===== src/rtl/rsmul_pkg.sv =====
// Shared definitions for the rsmul sequential shift-and-add multiplier:
// FSM state encoding and an operand sign-extension helper.
package rsmul_pkg;

  localparam logic [1:0] S_IDLE = 2'd0;
  localparam logic [1:0] S_RUN  = 2'd1;
  localparam logic [1:0] S_DONE = 2'd2;

  // Widest operand the helper supports is EXT_W-1 bits.
  localparam int EXT_W = 65;

  // Replicate bit k-1 of v into every higher bit; callers keep bits [k:0].
  function automatic logic [EXT_W-1:0] sext_k1(input logic [EXT_W-2:0] v, input int k);
    logic [EXT_W-1:0] r;
    for (int i = 0; i < EXT_W; i++)
      r[i] = (i < k) ? v[i] : v[k-1];
    return r;
  endfunction

endpackage


===== src/rtl/rsmul_step.sv =====
// One combinational multiplier iteration: conditional add (or subtract on the
// final signed step) of A into P, then a one-bit right shift of {P,Q}.
module rsmul_step
  import rsmul_pkg::*;
#(
  parameter int K = 8
) (
  input  logic [K:0]   p,
  input  logic [K-1:0] q,
  input  logic [K-1:0] a,
  input  logic         last,
  input  logic         tc,
  output logic [K:0]   p_next,
  output logic [K-1:0] q_next
);

  logic [EXT_W-1:0] a_wide;
  logic [K:0]       a_ext;
  logic [K:0]       addend;
  logic [K:0]       sum;
  logic             ext_unused;

  // Signed mode subtracts on the last step because the multiplier MSB has
  // negative weight; unsigned mode shifts the carry in without sign fill.
  always_comb begin
    a_wide = sext_k1((EXT_W-1)'(a), K);
    a_ext  = tc ? a_wide[K:0] : {1'b0, a};
    addend = '0;
    if (q[0])
      addend = (last && tc) ? -a_ext : a_ext;
    sum    = p + addend;
    p_next = {tc & sum[K], sum[K:1]};
    q_next = {sum[0], q[K-1:1]};
  end

  assign ext_unused = ^a_wide[EXT_W-1:K+1];

endmodule


===== src/rtl/rsmul_seq_core.sv =====
// Sequential two's-complement multiplier, one multiplier bit per clock, with
// valid/ready on both sides. Define RSMUL_SIGN_SEL_EN to add the tc port.
module rsmul_seq_core
  import rsmul_pkg::*;
#(
  parameter  int K  = 8,
  localparam int CW = $clog2(K)
) (
  input  logic           clk,
  input  logic           rst,
  input  logic           in_valid,
  output logic           in_ready,
  input  logic [K-1:0]   a,
  input  logic [K-1:0]   b,
  output logic           out_valid,
  input  logic           out_ready,
  output logic [2*K-1:0] product,
  output logic           busy
`ifdef RSMUL_SIGN_SEL_EN
  ,
  input  logic           tc
`endif
);

  logic [1:0]    state;
  logic [1:0]    state_next;
  logic [K:0]    p_reg;
  logic [K-1:0]  q_reg;
  logic [K-1:0]  a_reg;
  logic [CW-1:0] cnt;
  logic          tc_reg;
  logic          last;
  logic          accept;
  logic [K:0]    p_step;
  logic [K-1:0]  q_step;

  assign last   = (cnt == CW'(K-1));
  assign accept = in_valid & in_ready;

  always_ff @(posedge clk or posedge rst) begin
    if (rst) state <= S_IDLE;
    else     state <= state_next;
  end

  always_comb begin
    state_next = state;
    case (state)
      S_IDLE:  if (in_valid)  state_next = S_RUN;
      S_RUN:   if (last)      state_next = S_DONE;
      S_DONE:  if (out_ready) state_next = S_IDLE;
      default:                state_next = S_IDLE;
    endcase
  end

  always_comb begin
    in_ready  = (state == S_IDLE);
    out_valid = (state == S_DONE);
    busy      = (state == S_RUN) || (state == S_DONE);
  end

`ifdef RSMUL_SIGN_SEL_EN
  always_ff @(posedge clk or posedge rst) begin
    if (rst)         tc_reg <= 1'b1;
    else if (accept) tc_reg <= tc;
  end
`else
  assign tc_reg = 1'b1;
`endif

  rsmul_step #(.K(K)) u_step (
    .p      (p_reg),
    .q      (q_reg),
    .a      (a_reg),
    .last   (last),
    .tc     (tc_reg),
    .p_next (p_step),
    .q_next (q_step)
  );

  // The load edge only captures operands; arithmetic starts on the next edge.
  // The counter parks at K-1 so it never wraps while waiting in DONE.
  always_ff @(posedge clk or posedge rst) begin
    if (rst) begin
      p_reg <= '0;
      q_reg <= '0;
      a_reg <= '0;
      cnt   <= '0;
    end else if (accept) begin
      p_reg <= '0;
      q_reg <= b;
      a_reg <= a;
      cnt   <= '0;
    end else if (state == S_RUN) begin
      p_reg <= p_step;
      q_reg <= q_step;
      if (!last) cnt <= cnt + CW'(1);
    end
  end

  assign product = {p_reg[K-1:0], q_reg};

endmodule

===== config.mk =====
export PLATFORM = asap7
export DESIGN_NAME = rsmul_seq_core
export DESIGN_NICKNAME = d
export VERILOG_FILES = /design/src/rtl/rsmul_pkg.sv /design/src/rtl/rsmul_step.sv /design/src/rtl/rsmul_seq_core.sv
export SDC_FILE = /design/constraint.sdc
export NUM_CORES = 1
export LEC_CHECK = 0
export ABC_AREA = 1
export BUFFER_PORTS_ARGS = -buffer_cell BUFx2_ASAP7_75t_R
export CAP_MARGIN = 40
export CORE_ASPECT_RATIO = 0.7
export CORE_MARGIN = 3
export CORE_UTILIZATION = 25
export CORNER = TC
export DETAILED_ROUTE_END_ITERATION = 10
export GPL_TIMING_DRIVEN = 0
export PLACE_DENSITY = 0.52
export SLEW_MARGIN = 30
export SYNTH_ARGS = -nofsm -noshare
export SYNTH_HDL_FRONTEND = slang
export SYNTH_HIERARCHICAL = 1
export SYNTH_MINIMUM_KEEP_SIZE = 0
export SYNTH_SLANG_ARGS = --single-unit

===== constraint.sdc =====
# times in ps, capacitances in fF
create_clock -name clk -period 720 [get_ports clk]
set_input_delay 108 -clock clk [delete_from_list [all_inputs] [get_ports clk]]
set_output_delay 108 -clock clk [all_outputs]
set_load 0.5 [all_outputs]

===== asap7_excerpts/config.mk =====
# From asap7/config.mk (excerpt)
# A value set with ?= is a default, which the design's own settings replace.
export DONT_USE_CELLS          = *x1p*_ASAP7* *xp*_ASAP7*
export DONT_USE_CELLS          += SDF* ICG*
export PLACE_DENSITY ?= 0.60
export MIN_ROUTING_LAYER       ?= M2
export MIN_CLK_ROUTING_LAYER   ?= M4
export MAX_ROUTING_LAYER       ?= M7

===== asap7_excerpts/tech.lef =====
# From asap7/lef/asap7_tech_1x_201209.lef (excerpt)
LAYER M1
  TYPE ROUTING ;
  DIRECTION VERTICAL ;
  PITCH 0.036 ;
  WIDTH 0.018 ;
END M1
LAYER M2
  TYPE ROUTING ;
  DIRECTION HORIZONTAL ;
  WIDTH 0.018 ;
  PITCH 0.045 0.036 ;
END M2
LAYER M3
  TYPE ROUTING ;
  DIRECTION VERTICAL ;
  PITCH 0.036 ;
  WIDTH 0.018 ;
END M3
LAYER M4
  TYPE ROUTING ;
  DIRECTION HORIZONTAL ;
  PITCH 0.048 ;
  WIDTH 0.024 ;
END M4
LAYER M5
  TYPE ROUTING ;
  DIRECTION VERTICAL ;
  PITCH 0.048 ;
  WIDTH 0.024 ;
END M5
LAYER M6
  TYPE ROUTING ;
  DIRECTION HORIZONTAL ;
  PITCH 0.064 ;
  WIDTH 0.032 ;
END M6
LAYER M7
  TYPE ROUTING ;
  DIRECTION VERTICAL ;
  PITCH 0.064 ;
  WIDTH 0.032 ;
  TYPE ROUTING ;
  DIRECTION VERTICAL ;
END M7
# From asap7/lef/asap7sc7p5t_28_R_1x_220121a.lef (excerpt)
SITE asap7sc7p5t
  CLASS CORE ;
  SIZE 0.054 BY 0.270 ;
END asap7sc7p5t

===== asap7_excerpts/setRC.tcl =====
# From asap7/setRC.tcl (excerpt)
# kohm/um and fF/um, for estimates until the routed wires are extracted.
set_layer_rc -layer M2 -resistance 4.62311E-02 -capacitance 1.84542E-01
set_layer_rc -layer M3 -resistance 3.63251E-02 -capacitance 1.53955E-01
set_layer_rc -layer M4 -resistance 2.03083E-02 -capacitance 1.89434E-01
set_layer_rc -layer M5 -resistance 1.93005E-02 -capacitance 1.71593E-01
set_layer_rc -layer M6 -resistance 1.18619E-02 -capacitance 1.76146E-01
set_layer_rc -layer M7 -resistance 1.25311E-02 -capacitance 1.47030E-01
set_wire_rc -signal -resistance 3.23151E-02 -capacitance 1.73323E-01
set_wire_rc -clock -resistance 5.13971E-02 -capacitance 1.44549E-01

===== asap7_excerpts/cells.lib =====
/* Excerpt of the cell library that the flow read, with its values unchanged. Cells: for some kinds
   of gate, the type with the most instances after synthesis (run 1). Some cells of the worst setup
   path after layout (run 1) are included. Delay tables are given for some arcs of that path. Units
   and nominal conditions, the same in each file, are given once. Other cells, attributes and tables
   are omitted. */
/* asap7/lib/NLDM/asap7sc7p5t_INVBUF_RVT_TT_nldm_220122.lib.gz */
library (asap7sc7p5t_INVBUF_RVT_TT_nldm_211120) {
  delay_model : table_lookup;
  capacitive_load_unit (1,ff);
  leakage_power_unit : "1pW";
  time_unit : "1ps";
  voltage_unit : "1V";
  nom_temperature : 25;
  nom_voltage : 0.7;
  operating_conditions (PVT_0P7V_25C) {
    process : 1;
    temperature : 25;
    voltage : 0.7;
  }
  lu_table_template (delay_template_7x7_x1) {
    variable_1 : input_net_transition;
    variable_2 : total_output_net_capacitance;
  }
  cell (INVx1_ASAP7_75t_R) {
    area : 0.04374;
    leakage_power () {
      value : 51.1588;
    }
    pin (Y) {
      direction : output;
      function : "!A";
      max_capacitance : 46.08;
    }
    pin (A) {
      direction : input;
      capacitance : 0.619928;
    }
  }
  cell (INVx4_ASAP7_75t_R) {
    area : 0.08748;
    pin (Y) {
      direction : output;
      function : "!A";
      max_capacitance : 184.32;
      timing () {
        related_pin : "A";
        timing_sense : negative_unate;
        timing_type : combinational;
        cell_fall (delay_template_7x7_x1) {
          index_1 ("5, 10, 20, 40, 80, 160, 320");
          index_2 ("2.88, 5.76, 11.52, 23.04, 46.08, 92.16, 184.32");
          values ( \
            "5.77387, 8.1719, 12.8876, 22.3056, 41.0858, 78.6737, 153.832", \
            "7.3937, 9.92727, 14.6436, 24.0479, 42.7903, 80.4096, 155.504", \
            "9.68742, 13.0611, 18.2537, 27.7135, 46.4989, 84.037, 159.265", \
            "12.6876, 17.405, 24.3913, 34.9901, 53.5655, 91.2315, 166.59", \
            "16.5167, 23.0462, 32.7445, 46.9008, 68.0923, 105.41, 180.271", \
            "21.3209, 30.2569, 43.6063, 62.9161, 92.1205, 134.655, 209.699", \
            "26.8802, 39.1896, 57.7266, 84.6504, 124.323, 182.389, 268.219" \
          );
        }
      }
    }
    pin (A) {
      direction : input;
      capacitance : 2.33645;
    }
  }
}
/* asap7/lib/NLDM/asap7sc7p5t_SEQ_RVT_TT_nldm_220123.lib */
library (asap7sc7p5t_SEQ_RVT_TT_nldm_220123) {
  cell (DFFASRHQNx1_ASAP7_75t_R) {
    area : 0.37908;
    leakage_power () {
      value : 288.555;
    }
    pin (QN) {
      direction : output;
      function : "IQN";
      max_capacitance : 46.08;
    }
    pin (CLK) {
      direction : input;
      capacitance : 0.462899;
    }
    pin (D) {
      direction : input;
      capacitance : 0.561679;
    }
    pin (RESETN) {
      direction : input;
      capacitance : 0.73979;
    }
    pin (SETN) {
      direction : input;
      capacitance : 1.07945;
    }
    ff (IQN,IQNN) {
      clear : "!SETN";
      clocked_on : "CLK";
      next_state : "!D";
      preset : "!RESETN";
    }
  }
}
/* asap7/lib/NLDM/asap7sc7p5t_SIMPLE_RVT_TT_nldm_211120.lib.gz */
library (asap7sc7p5t_SIMPLE_RVT_TT_nldm_211120) {
  lu_table_template (delay_template_7x7_x1) {
    variable_1 : input_net_transition;
    variable_2 : total_output_net_capacitance;
  }
  cell (NAND2x1_ASAP7_75t_R) {
    area : 0.08748;
    leakage_power () {
      value : 91.2355;
    }
    pin (Y) {
      direction : output;
      function : "(!A) + (!B)";
      max_capacitance : 46.08;
    }
    pin (A) {
      direction : input;
      capacitance : 0.990183;
    }
    pin (B) {
      direction : input;
      capacitance : 0.990331;
    }
  }
  cell (NAND2x2_ASAP7_75t_R) {
    area : 0.1458;
    pin (Y) {
      direction : output;
      function : "(!A) + (!B)";
      max_capacitance : 92.16;
      timing () {
        related_pin : "B";
        timing_sense : negative_unate;
        timing_type : combinational;
        cell_rise (delay_template_7x7_x1) {
          index_1 ("5, 10, 20, 40, 80, 160, 320");
          index_2 ("1.44, 2.88, 5.76, 11.52, 23.04, 46.08, 92.16");
          values ( \
            "8.55846, 11.6375, 17.5814, 29.141, 52.0179, 97.6616, 188.907", \
            "10.295, 13.3457, 19.2224, 30.8196, 53.7091, 99.3381, 190.594", \
            "13.4508, 16.9193, 22.8014, 34.3481, 57.3793, 103.087, 194.19", \
            "17.9853, 22.6464, 30.0821, 42.0118, 64.8345, 110.384, 201.503", \
            "24.4276, 30.8978, 40.9095, 56.0028, 79.8764, 125.16, 216.191", \
            "33.6499, 42.5444, 56.2274, 77.4247, 108.551, 155.981, 247.081", \
            "47.8284, 59.1631, 78.1231, 107.036, 149.713, 212.42, 307.624" \
          );
        }
      }
    }
    pin (A) {
      direction : input;
      capacitance : 1.92205;
    }
    pin (B) {
      direction : input;
      capacitance : 2.03952;
    }
  }
  cell (OR3x1_ASAP7_75t_R) {
    area : 0.08748;
    pin (Y) {
      direction : output;
      function : "(A) + (B) + (C)";
      max_capacitance : 46.08;
      timing () {
        related_pin : "A";
        timing_sense : positive_unate;
        timing_type : combinational;
        cell_fall (delay_template_7x7_x1) {
          index_1 ("5, 10, 20, 40, 80, 160, 320");
          index_2 ("0.72, 1.44, 2.88, 5.76, 11.52, 23.04, 46.08");
          values ( \
            "25.7458, 29.3404, 35.2803, 45.5561, 64.7056, 102.143, 176.808", \
            "26.7856, 30.3813, 36.3023, 46.604, 65.7187, 103.179, 177.828", \
            "29.6559, 33.2429, 39.1567, 49.4658, 68.614, 106.062, 180.722", \
            "35.1281, 38.7962, 44.7739, 55.0552, 74.2353, 111.694, 186.353", \
            "43.2963, 47.0516, 53.1983, 63.8639, 83.2008, 120.714, 195.362", \
            "55.0486, 59.0514, 65.3853, 75.8466, 95.5756, 133.269, 208.129", \
            "72.1277, 76.5694, 83.3569, 94.335, 113.851, 151.605, 226.904" \
          );
        }
      }
    }
    pin (A) {
      direction : input;
      capacitance : 0.591509;
    }
    pin (B) {
      direction : input;
      capacitance : 0.553062;
    }
    pin (C) {
      direction : input;
      capacitance : 0.553348;
    }
  }
}

Word level (Yosys, flattened, before mapping)
Index checks and enable logic that the tools add are counted.
W data, S select, Z words.
{ "word_totals": {"in_bits": 20, "ff_bits": 30, "word_cells": 34} }
{ "classes": {"n_addsub": 3, "eq_ne": 7, "n_mux": 13, "n_reduce_logical": 5, "n_bitwise": 1} }
{ "ops": {"columns": ["op", "n"], "rows": [
  ["$mux W9", 4],
  ["$mux W8", 2],
  ["$add A9 B9 Y9", 1],
  ["$mux W3", 3],
  ["$neg A9 Y9", 1],
  ["$mux W2", 3],
  ["$pmux W2 S3", 1],
  ["$ne A2 B1 Y1 const B", 2],
  ["$ne A2 B2 Y1 const B", 2],
  ["$add A3 B1 Y3 const B", 1],
  ["$eq A3 B3 Y1 const B", 1],
  ["$reduce_and A3 Y1", 1],
  ["$eq A2 B1 Y1 const B", 1],
  ["$eq A2 B2 Y1 const B", 1],
  ["$logic_not A2 Y1", 1],
  ["$reduce_and A2 Y1", 1],
  ["$reduce_bool A2 Y1", 1],
  ["$and A1 B1 Y1", 1],
  ["$logic_or A1 B1 Y1", 1]
]} }

Logic depth before layout (Yosys ltp)
Gate-level depths: netlist (run 1).
{ "depth": {"ltp_word": 6, "depth_mapped": 16} }

By module
Netlist (run 1), hierarchy kept.
{ "modules_own_cells": {"columns": ["mod", "area_per_inst_um2", "seq_area_each_um2", "instances", "cells_each"], "rows": [
  ["rsmul_seq_core", 23.313, 11.372, 1, 156],
  ["rsmul_step", 12.393, 0.000, 1, 127]
]} }

Least setup slack after synthesis (run 1)
OpenSTA, ideal clock, no wires.
{ "synth_timing": {"kind": "register to register", "startpoint": "reg cnt[0]", "endpoint": "reg p_reg[6]", "synth_period_minus_slack_ps": 451.4, "required_ps": 701.1, "t_arrival_ps": 432.5, "path_stages_with_launch": 16, "path_slack_ps": 268.6, "n_path_buf": 0, "cell_sequence": "DFFASRHQNx1 > NOR3x1 > NAND2x2 > INVx4 > AND3x1 > OR3x1 > FAx1 > INVx1 > FAx1 > INVx1 > NOR2x1 > OAI21x1 > INVx1 > AO21x1 > XNOR2x1 > AO22x2"} }
{ "synth_between": {"elab_chain_cells": 6} }
{ "synth_lines": {"columns": ["element", "line_no", "text"], "rows": [
  ["start: declaration", "rsmul_seq_core.sv:30", "logic [CW-1:0] cnt;"],
  ["start signal: assignment", "rsmul_seq_core.sv:96", "if (!last) cnt <= cnt + CW'(1);"],
  ["$eq A3 B3 Y1", "rsmul_seq_core.sv:37", "assign last = (cnt == CW'(K-1));"],
  ["net last", "rsmul_seq_core.sv:32", "logic last;"],
  ["$mux W9", "rsmul_step.sv:30", "addend = (last && tc) ? -a_ext : a_ext;"],
  ["$mux W9", "rsmul_step.sv:29", "if (q[0])"],
  ["$add A9 B9 Y9", "rsmul_step.sv:31", "sum = p + addend;"],
  ["net p_step[6]", "rsmul_seq_core.sv:34", "logic [K:0] p_step;"],
  ["$mux W9", "rsmul_seq_core.sv:93", "end else if (state == S_RUN) begin"],
  ["$mux W9", "rsmul_seq_core.sv:88", "end else if (accept) begin"],
  ["end signal: assignment", "rsmul_seq_core.sv:94", "p_reg <= p_step;"],
  ["end: declaration", "rsmul_seq_core.sv:27", "logic [K:0] p_reg;"]
]} }
The timed path passes the listed nets, and every way through them passes these cells. The select of a mux whose other input is x is not followed.
A chain may end at the register's enable or synchronous reset.

Worst setup path after layout (run 1)
Ends and elaborated chain as after synthesis.

The excerpt's cells in the synthesized netlist (run 1)
{ "synth_cell_usage": {"columns": ["cell", "n", "total_area_um2"], "rows": [
  ["INVx1", 59, 2.581],
  ["NAND2x1", 44, 3.849],
  ["DFFASRHQNx1", 30, 11.372],
  ["NAND2x2", 7, 1.021],
  ["INVx4", 1, 0.087],
  ["OR3x1", 1, 0.087],
  ["types not in the excerpt (27)", 141, 16.709],
  ["total", 283, 35.706]
]} }

Worst setup path after layout (run 1), arc by arc
Loads are pin plus wire capacitance. Wire resistance can move a delay away from a plain table lookup.
{ "layout_launch": {"kind": "register to register", "launch_clock_arrival_ps": 54.7} }
{ "layout_path_arcs": {"columns": ["cell", "pins", "edges", "wire_delay_in_ps", "in_slew_ps", "load_cap_fF", "arc_delay_ps"], "rows": [
  ["DFFASRHQNx1", "CLK->QN", "rise->rise", 0.0, 20.2, 5.30, 81.6],
  ["NOR3x1", "A->Y", "rise->fall", 0.8, 61.7, 7.80, 51.0],
  ["NAND2x2", "B->Y", "fall->rise", 1.0, 67.4, 11.13, 49.1],
  ["INVx4", "A->Y", "rise->fall", 3.7, 67.2, 3.05, 15.6],
  ["AND3x1", "A->Y", "fall->fall", 0.2, 18.5, 0.68, 18.3],
  ["OR3x1", "A->Y", "fall->fall", 0.1, 8.8, 2.40, 33.9],
  ["FAx1", "B->CON", "fall->rise", 0.4, 24.5, 2.27, 39.0],
  ["INVx1", "A->Y", "rise->fall", 0.1, 58.5, 2.03, 23.8],
  ["FAx1", "B->CON", "fall->rise", 0.1, 27.6, 0.66, 27.0],
  ["INVx1", "A->Y", "rise->fall", 0.0, 34.8, 2.10, 19.5],
  ["NOR2x1", "A->Y", "fall->rise", 0.2, 22.8, 1.28, 16.4],
  ["OAI21x1", "A2->Y", "rise->fall", 0.2, 17.3, 1.76, 13.8],
  ["INVx1", "A->Y", "fall->rise", 0.1, 20.6, 0.72, 11.7],
  ["AO21x1", "A1->Y", "rise->rise", 0.0, 12.5, 1.74, 22.9],
  ["XNOR2x1", "B->Y", "rise->rise", 0.2, 19.9, 0.61, 22.5],
  ["AO22x2", "A1->Y", "rise->rise", 0.0, 16.4, 0.83, 23.3]
]} }
{ "layout_capture": {"t_arrival_ps": 531.3, "required_ps": 758.2, "path_slack_ps": 226.9} }

==> flow_metrics.env, run 1 <==
export IMPL_wirelength_um=726
export IMPL_p_leak_uw=0.0302
export IMPL_via_count=2361
export IMPL_gp_congestion=0.533
export IMPL_coreArea_um2=139
export IMPL_r2r_cells=15
export IMPL_synth_top_area_share=0.318
export IMPL_hold_viol=0
export IMPL_worst_path_most_repeated_cell="INVx1"
export IMPL_r2r_start="cnt[0]$_DFFE_PP0P_"
export IMPL_drive_gt1_frac=0.308
export IMPL_cts_buffer_depth=2
export IMPL_power_total_uw=371
export IMPL_cp_max_fo=9
export IMPL_final_common_cell="INVx1"
export IMPL_grt_pass1_vias=2232
export IMPL_power_density_nw_per_um2=8640
export IMPL_hp_start="a_reg[3]$_DFFE_PP0P_"
export IMPL_maxCapViolations=0
export IMPL_ctsHoldBuffers=0
export IMPL_cts_tree="built"
export IMPL_critPathLaunchType="flip-flop"
export IMPL_tns_ps=0
export IMPL_worst_ir_drop_vdd_mv=1.44
export IMPL_clock_latency_ps=55
export IMPL_die_area_um2=325
export IMPL_cts_htree_levels=2
export IMPL_antennaDiodeCount=0
export IMPL_grt_first_pass_wirelength_um=1150
export IMPL_rsz0062_at_grt="false"
export IMPL_gr_usage_all_layers=0.0279
export IMPL_skew_ps=2.83
export IMPL_final_util=0.310
export IMPL_core_rowCount=36
export IMPL_fillers=685
export IMPL_r2r_end="p_reg[6]$_DFFE_PP0P_"
export IMPL_slowest_delay_ps=82
export IMPL_die_w_um=20.3
export IMPL_wl_per_cell_um=1.68
export IMPL_final_setup_viol_count=0
export IMPL_clk_pin_slew_ps=20
export IMPL_path_cells="NOR3x1 -> NAND2x2 -> INVx4 -> AND3x1 -> OR3x1 -> FAx1 -> INVx1 -> FAx1 -> INVx1 -> NOR2x1 -> OAI21x1 -> INVx1 -> AO21x1 -> XNOR2x1 -> AO22x2"
export IMPL_seq_area_frac_synth=0.318
export IMPL_ys_ff_latch=30
export IMPL_final_nets=381
export IMPL_yosys_warnings=33
export IMPL_cts_sinks=30
export IMPL_netlist_area_um2=35.7
export IMPL_routed_wl_m4_um=60
export IMPL_grt_max_degree=31
export IMPL_root_buffer="BUFx4"
export IMPL_synthCells=283
export IMPL_drtAntennaViolNets=0
export IMPL_fin_crit_ps=493
export IMPL_end_kind="flip-flop"
export IMPL_routed_wl_m3_um=308
export IMPL_drc=0
export IMPL_crit_required_ps=758
export IMPL_via_per_inst=5.47
export IMPL_io_buffers=38
export IMPL_largest_reg_flops=9
export IMPL_tightest_slew_ps=135
export IMPL_post_cts_resized=0
export IMPL_crit_buf_inv=4
export IMPL_die_h_um=16.0
export IMPL_layout_common_cells="58 x INVx1, 55 x BUFx2, 44 x NAND2x1"
export IMPL_crit_arrival_ps=531
export IMPL_syn_area_per_cell_um2=0.126
export IMPL_postCtsSetupBuffers=0
export IMPL_dp_hpwl_um=597
export IMPL_cts_buffers=5
export IMPL_io_pins=39
export IMPL_min_path_type="reg2reg"
export IMPL_drt_iter0_drc=49
export IMPL_slew_viol_final=0
export IMPL_yosysTopAreaCell="DFFASRHQNx1"
export IMPL_m2Wirelength_um=335
export IMPL_yosys_top_cells_area="DFFASRHQNx1 32%, NAND2x1 11%, OAI21x1 8.2%, INVx1 7.2%, AOI21x1 5.6%"
export IMPL_fmax_ghz=2.03
export IMPL_first_pass_iters=2
export IMPL_path_delay_family="simple AND/OR/NAND/NOR gates"
export IMPL_status="completed"
export IMPL_syn_to_final_growth_pct=20.2
export IMPL_initial_core_util=0.258
export IMPL_overflow=0
export IMPL_whs_path_depth=1
export IMPL_synthDistinctLibCells=33
export IMPL_path_class="reg2reg"
export IMPL_r2r_setup_slack_ps=227
export IMPL_slew_headroom=0.579
export IMPL_crit_slowest_cell="DFFASRHQNx1"
export IMPL_hold_end="a_reg[3]$_DFFE_PP0P_"
export IMPL_fin_crit_sh=0.685
[metal layers]
metal  track usage  vias to the layer above  share of wire
M3          0.0478                       83           0.42
M4          0.0148                       28          0.083
M7               0                        -              0
M1               -                      963              -
M5         0.00738                        0          0.030
M2          0.0667                     1287           0.46
M6               0                        0              0
[cells in the mapped netlist (all sizes together)]
cell type,number
INV,62
NAND2,51
DFFASRHQN,30
OAI21,25
BUF,23
NOR2,19
AOI21,17
NAND3,11
AO22,9
AND2,6
XOR2,6
AO21,5
NOR3,5
OA21,3
AND3,2
FA,2
OR2,2
XNOR2,2
AO31,1
OR3,1
TIEHI,1
[cell type report]
type | instances | area (um2) | area share
tap | 72 | 2.10 | 0.0489
multi-input combinational | 167 | 19.3 | 0.450
clock buffer | 8 | 0.962 | 0.0224
tie | 32 | 1.40 | 0.0326
buffer | 23 | 2.19 | 0.0510
inverter | 62 | 2.83 | 0.0659
timing repair buffer | 38 | 2.77 | 0.0646
sequential | 30 | 11.4 | 0.265
[through the flow]
stage | instance area (um2) | hold slack, ps | setup WS [ps] | cells
2_1_floorplan | 37.1 | 54.8 | 269 | 314
3_3_place_gp | 41.9 | 56.5 | 232 | 424
3_5_place_dp | 41.9 | 56.9 | 234 | 424
4_1_cts | 42.9 | 56.5 | 227 | 432
5_1_grt | 42.9 | 58.2 | 205 | 432
6_report | 42.9 | 56.2 | 227 | 432
[how the worst max path moves through the flow]
stage / from / end / slack (ps) / cells past startpoint
after floorplan: cnt[0]$_DFFE_PP0P_ / p_reg[6]$_DFFE_PP0P_ / 269 / 15
after global placement: cnt[0]$_DFFE_PP0P_ / p_reg[6]$_DFFE_PP0P_ / 232 / 15
after detailed placement: cnt[0]$_DFFE_PP0P_ / p_reg[6]$_DFFE_PP0P_ / 234 / 15
after CTS: cnt[0]$_DFFE_PP0P_ / p_reg[6]$_DFFE_PP0P_ / 227 / 15
after global routing: cnt[0]$_DFFE_PP0P_ / p_reg[6]$_DFFE_PP0P_ / 205 / 15
final: cnt[0]$_DFFE_PP0P_ / p_reg[6]$_DFFE_PP0P_ / 227 / 15
[logic make-up (layout without fill, tap and decap cells)]
| group | after synthesis | in the layout | share of synthesized area |
|---|---|---|---|
| xor+xnor | 8 | 8 | 0.0367 |
| fa+ha+maj | 2 | 2 | 0.0114 |
| flops | 30 | 30 | 0.318 |
| simple gates | 97 | 97 | 0.290 |
| other cells | 1 | 32 | 0.00122 |
| compound gates | 60 | 60 | 0.202 |
| buf+inv | 85 | 131 | 0.140 |
[report_power, final]
part           switching [uW]  total [uW]  internal, uW
registers                13.4        91.6          78.2
logic                     136         237           101
clock network            18.0        42.3          24.3
(Power assumes the default switching activity.)
==> inputs of run 2 (changes only) <==
==> constraint.sdc (replaced) <==
# times in ps, capacitances in fF
create_clock -name clk -period 510 [get_ports clk]
set_input_delay 76.5 -clock clk [delete_from_list [all_inputs] [get_ports clk]]
set_output_delay 76.5 -clock clk [all_outputs]
set_load 0.5 [all_outputs]
==> flow_metrics.env, run 2 (same netlist as run 1, synthesis figures left out) <==
export IMPL_drt_iter0_drc=36
export IMPL_initial_core_util=0.258
export IMPL_io_buffers=38
export IMPL_path_cells="NOR3x2 -> NAND2x2 -> INVx4 -> AND3x1 -> OR3x1 -> FAx1 -> INVx1 -> FAx1 -> INVx1 -> NOR2x1 -> OAI21x1 -> INVx1 -> AO21x1 -> XNOR2x1 -> AO22x2"
export IMPL_slew_viol_final=0
export IMPL_via_per_inst=5.45
export IMPL_hold_end="a_reg[2]$_DFFE_PP0P_"
export IMPL_overflow=0
export IMPL_coreArea_um2=139
export IMPL_tightest_slew_ps=135
export IMPL_skew_ps=2.66
export IMPL_final_common_cell="INVx1"
export IMPL_drive_gt1_frac=0.311
export IMPL_wl_per_cell_um=1.68
export IMPL_min_path_type="in2reg"
export IMPL_root_buffer="BUFx4"
export IMPL_grt_first_pass_wirelength_um=1150
export IMPL_placed_area_um2=41.9
export IMPL_p_leak_uw=0.0303
export IMPL_rsz0062_at_grt="false"
export IMPL_cts_buffer_depth=2
export IMPL_fin_crit_ps=478
export IMPL_gp_congestion=0.533
export IMPL_wirelength_um=725
export IMPL_antennaDiodeCount=0
export IMPL_syn_to_final_growth_pct=20.5
export IMPL_hold_viol=0
export IMPL_timing_hold_ws_ps=40.8
export IMPL_path_delay_family="simple AND/OR/NAND/NOR gates"
export IMPL_cp_max_fo=9
export IMPL_cts_tree="built"
export IMPL_drc=0
export IMPL_maxCapViolations=0
export IMPL_io_pins=39
export IMPL_grt_max_degree=31
export IMPL_final_setup_viol_count=0
export IMPL_final_nets=381
export IMPL_crit_slowest_cell="DFFASRHQNx1"
export IMPL_r2r_end="p_reg[6]$_DFFE_PP0P_"
export IMPL_worst_ir_drop_vdd_mv=2.05
export IMPL_clock_latency_ps=55
export IMPL_end_kind="flip-flop"
export IMPL_grt_pass1_vias=2232
export IMPL_cts_buffers=5
export IMPL_drtAntennaViolNets=0
export IMPL_crit_arrival_ps=516
export IMPL_core_rowCount=36
export IMPL_die_h_um=16.0
export IMPL_slowest_delay_ps=87
export IMPL_dp_hpwl_um=597
export IMPL_startpoint="cnt[0]$_DFFE_PP0P_"
export IMPL_final_cell_area_um2=43.0
export IMPL_largest_reg_flops=9
export IMPL_power_total_uw=526
export IMPL_power_density_nw_per_um2=12200
export IMPL_critPathLaunchType="flip-flop"
export IMPL_pre_cts_ws_ps=24.4
export IMPL_cts_htree_levels=2
export IMPL_tns_ps=0
export IMPL_via_count=2355
export IMPL_crit_required_ps=548
export IMPL_postLayoutSetupSlackWorst_ps=32.4
export IMPL_r2r_cells=15
export IMPL_path_class="reg2reg"
export IMPL_status="completed"
export IMPL_fin_crit_sh=0.936
export IMPL_whs_path_depth=3
export IMPL_ctsHoldBuffers=0
export IMPL_die_area_um2=325
export IMPL_clk_pin_slew_ps=20
export IMPL_crit_buf_inv=4
export IMPL_r2r_setup_slack_ps=32
export IMPL_layout_common_cells="58 x INVx1, 55 x BUFx2, 44 x NAND2x1"
export IMPL_fmax_ghz=2.09
export IMPL_cts_sinks=30
export IMPL_first_pass_iters=2
export IMPL_r2r_start="cnt[0]$_DFFE_PP0P_"
export IMPL_gr_usage_all_layers=0.0279
export IMPL_slew_headroom=0.578
export IMPL_die_w_um=20.3
export IMPL_worst_path_most_repeated_cell="INVx1"
export IMPL_hp_start="a[2]"
## run 2: cell count changes in the layout (fill, tap and decap cells not counted)
cell,previous run,this run
NOR3x1,5,4
NOR3x2,0,1
## run 2: worst max path at each step
stage	depth (start not counted)	endpoint	slack (ps)
4_1_cts	15	p_reg[6]$_DFFE_PP0P_	17
2_1_floorplan	15	p_reg[6]$_DFFE_PP0P_	59
3_5_place_dp	15	p_reg[6]$_DFFE_PP0P_	24
3_3_place_gp	15	p_reg[6]$_DFFE_PP0P_	22
5_1_grt	15	p_reg[6]$_DFFE_PP0P_	9
6_report	15	p_reg[6]$_DFFE_PP0P_	32
## run 2: layout make-up
cell class	instances	area, um2
Multi-Input combinational cell	167	19.4
Fill cell	682	95.5
Timing Repair Buffer	38	2.77
Sequential cell	30	11.4
Buffer	23	2.19
Clock buffer	8	0.962
Tap cell	72	2.10
Tie cell	32	1.40
Inverter	62	2.83
## run 2: metal layers
metal / part of all wire / routed length, um / global-route usage / up-vias
M3: 0.42 / 308 / 0.0478 / 82
M2: 0.46 / 333 / 0.0667 / 1283
M7: 0 / 0 / 0 / -
M6: 0 / 0 / 0 / 0
M5: 0.030 / 22 / 0.00738 / 0
M4: 0.084 / 61 / 0.0148 / 28
M1: - / - / - / 962
## run 2: through the flow
stage | instances | util
after floorplan | 314 | -
after global placement | 424 | 0.303
after detailed placement | 424 | 0.303
after CTS | 432 | 0.310
after global routing | 432 | 0.311
final | 432 | 0.311
## run 2: report_power, final
group / internal, uW / switching, uW / total (uW)
Combinational: 143 / 192 / 335
Clock: 34.3 / 25.6 / 59.9
Sequential: 110 / 20.8 / 131
## run 2: what timing repair did
item / 4_1_cts / 5_1_grt
gates resized for setup: 0 / 1
endpoints found under the hold margin: 0 / 0
setup buffers: 0 / 0
endpoints found under the setup margin: 0 / 1
## run 2: worst reg2reg max path: stages (launching register included)
cell	delay, ps
DFFASRHQNx1	87
NOR3x2	40
NAND2x2	42
INVx4	18
AND3x1	18
OR3x1	34
FAx1	39
INVx1	24
FAx1	27
INVx1	20
NOR2x1	17
OAI21x1	14
INVx1	12
AO21x1	23
XNOR2x1	23
AO22x2	23
==> inputs of run 3 (changes only) <==
--- a/config.mk
+++ b/config.mk
@@ -6,15 +6,15 @@
 export NUM_CORES = 1
 export LEC_CHECK = 0
 export ABC_AREA = 1
-export BUFFER_PORTS_ARGS = -buffer_cell BUFx2_ASAP7_75t_R
-export CAP_MARGIN = 40
+export CAP_MARGIN = 20
 export CORE_ASPECT_RATIO = 0.7
 export CORE_MARGIN = 3
 export CORE_UTILIZATION = 25
 export CORNER = TC
 export DETAILED_ROUTE_END_ITERATION = 10
+export DONT_BUFFER_PORTS = 1
 export GPL_TIMING_DRIVEN = 0
-export PLACE_DENSITY = 0.52
+export PLACE_DENSITY = 0.5
 export SLEW_MARGIN = 30
 export SYNTH_ARGS = -nofsm -noshare
 export SYNTH_HDL_FRONTEND = slang
==> flow_metrics.env, run 3 (same netlist as run 1, synthesis figures left out) <==
export IMPL_tns_ps=0
export IMPL_power_density_nw_per_um2=12500
export IMPL_syn_to_final_growth_pct=12.6
export IMPL_cts_sinks=30
export IMPL_critPathLaunchType="flip-flop"
export IMPL_die_w_um=20.3
export IMPL_coreArea_um2=139
export IMPL_io_pins=39
export IMPL_core_rowCount=36
export IMPL_min_path_type="in2reg"
export IMPL_dp_cells=386
export IMPL_cts_buffer_depth=2
export IMPL_grt_pass1_vias=2078
export IMPL_grt_first_pass_wirelength_um=1110
export IMPL_crit_required_ps=550
export IMPL_placed_area_um2=39.2
export IMPL_rsz0062_at_grt="false"
export IMPL_worst_ir_drop_vdd_mv=2.08
export IMPL_tightest_slew_ps=137
export IMPL_first_pass_iters=3
export IMPL_status="completed"
export IMPL_p_leak_uw=0.0273
export IMPL_final_cell_area_um2=40.2
export IMPL_drt_iter0_drc=49
export IMPL_crit_arrival_ps=520
export IMPL_slew_viol_final=0
export IMPL_grt_use_m4=0.0143
export IMPL_drive_gt1_frac=0.230
export IMPL_gr_usage_all_layers=0.0273
export IMPL_cp_max_fo=9
export IMPL_drtAntennaViolNets=0
export IMPL_cts_tree="built"
export IMPL_via_count=2216
export IMPL_overflow=0
export IMPL_hold_viol=0
export IMPL_grtUsagem3=0.0436
export IMPL_end_kind="flip-flop"
export IMPL_gp_congestion=0.527
export IMPL_fmax_ghz=2.08
export IMPL_clock_latency_ps=56
export IMPL_hp_start="a[3]"
export IMPL_cts_buffers=5
export IMPL_cts_htree_levels=2
export IMPL_path_class="reg2reg"
export IMPL_layout_common_cells="58 x INVx1, 44 x NAND2x1, 32 x TIEHIx1"
export IMPL_timing_hold_ws_ps=20.4
export IMPL_wirelength_um=703
export IMPL_slew_headroom=0.572
export IMPL_drc=0
export IMPL_die_area_um2=325
export IMPL_fin_crit_ps=480
export IMPL_largest_reg_flops=9
export IMPL_io_buffers=0
export IMPL_clk_pin_slew_ps=23
export IMPL_grtUsagem2=0.0649
export IMPL_grt_busiest_layer="M2"
export IMPL_fillers=661
export IMPL_skew_ps=3.32
export IMPL_final_nets=343
export IMPL_die_h_um=16.0
export IMPL_via_per_inst=5.62
export IMPL_root_buffer="BUFx4"
export IMPL_maxCapViolations=0
export IMPL_r2r_start="cnt[0]$_DFFE_PP0P_"
export IMPL_fin_crit_sh=0.941
export IMPL_dp_hpwl_um=586
export IMPL_final_setup_viol_count=0
export IMPL_grt_max_degree=31
export IMPL_initial_core_util=0.258
export IMPL_final_cell_count_no_fill=394
export IMPL_startpoint="cnt[0]$_DFFE_PP0P_"
export IMPL_multi_input_area_um2=19.4
export IMPL_final_common_cell="INVx1"
export IMPL_regArea_um2=11.4
export IMPL_antennaDiodeCount=0
export IMPL_wl_per_cell_um=1.78
-- run 3: cell count changes in the layout (fill, tap and decap cells not counted), sizes merged --
cell	delta
BUF	-40
INV	+2
-- run 3: what timing repair did --
item | in CTS | in global routing
setup endpoints to repair | 0 | 1
hold buffers | 0 | 0
resized for setup | 0 | 1
setup buffers | 0 | 0
-- run 3: layout make-up --
class | count | area share
Tie cell | 32 | 0.0348
Inverter | 62 | 0.0703
Clock inverter | 2 | 0.00471
Multi-Input combinational cell | 167 | 0.483
Buffer | 23 | 0.0544
Tap cell | 72 | 0.0522
Sequential cell | 30 | 0.283
Clock buffer | 6 | 0.0178
-- run 3: routing by layer --
metal	up-vias	wire, um
M7	-	0
M6	0	0
M3	89	282
M2	1214	315
M1	885	-
M4	28	62
M5	0	43
-- run 3: power breakdown --
part           switching [uW]  internal [uW]  total (uW)
registers                20.7            110         131
clock network            29.3           28.1        57.3
logic                     186            127         312
total                     236            265         501
-- run 3: critical path: stages (launching register included) --
cell	delay, ps
DFFASRHQNx1	88
NOR3x2	39
NAND2x2	41
INVx4	15
AND3x1	18
OR3x1	33
FAx1	39
INVx1	24
FAx1	28
INVx1	20
NOR2x1	17
OAI21x1	14
INVx1	12
AO21x1	23
XNOR2x1	23
AO22x2	23
-- run 3: worst paths after layout --
| kind | endpoint | slack [ps] | cells past startpoint |
|---|---|---|---|
| min in group asynchronous | a_reg[3]$_DFFE_PP0P_ | 31 | 1 |
| worst min register to register | a_reg[3]$_DFFE_PP0P_ | 56 | 1 |
| worst max-delay path | p_reg[6]$_DFFE_PP0P_ | 30 | 15 |
| worst max register to register | p_reg[6]$_DFFE_PP0P_ | 30 | 15 |
| worst min-delay path | a_reg[3]$_DFFE_PP0P_ | 20 | 2 |
| max in group asynchronous | p_reg[2]$_DFFE_PP0P_ | 452 | 1 |
-- run 3: per-stage QoR --
step,power [uW],utilization,setup slack [ps]
after detailed placement,448,0.283,23.1
after global routing,528,0.290,7.91
after global placement,447,0.283,21.1
after floorplan,418,-,58.6
after CTS,507,0.289,14.2
final,501,0.290,30.1
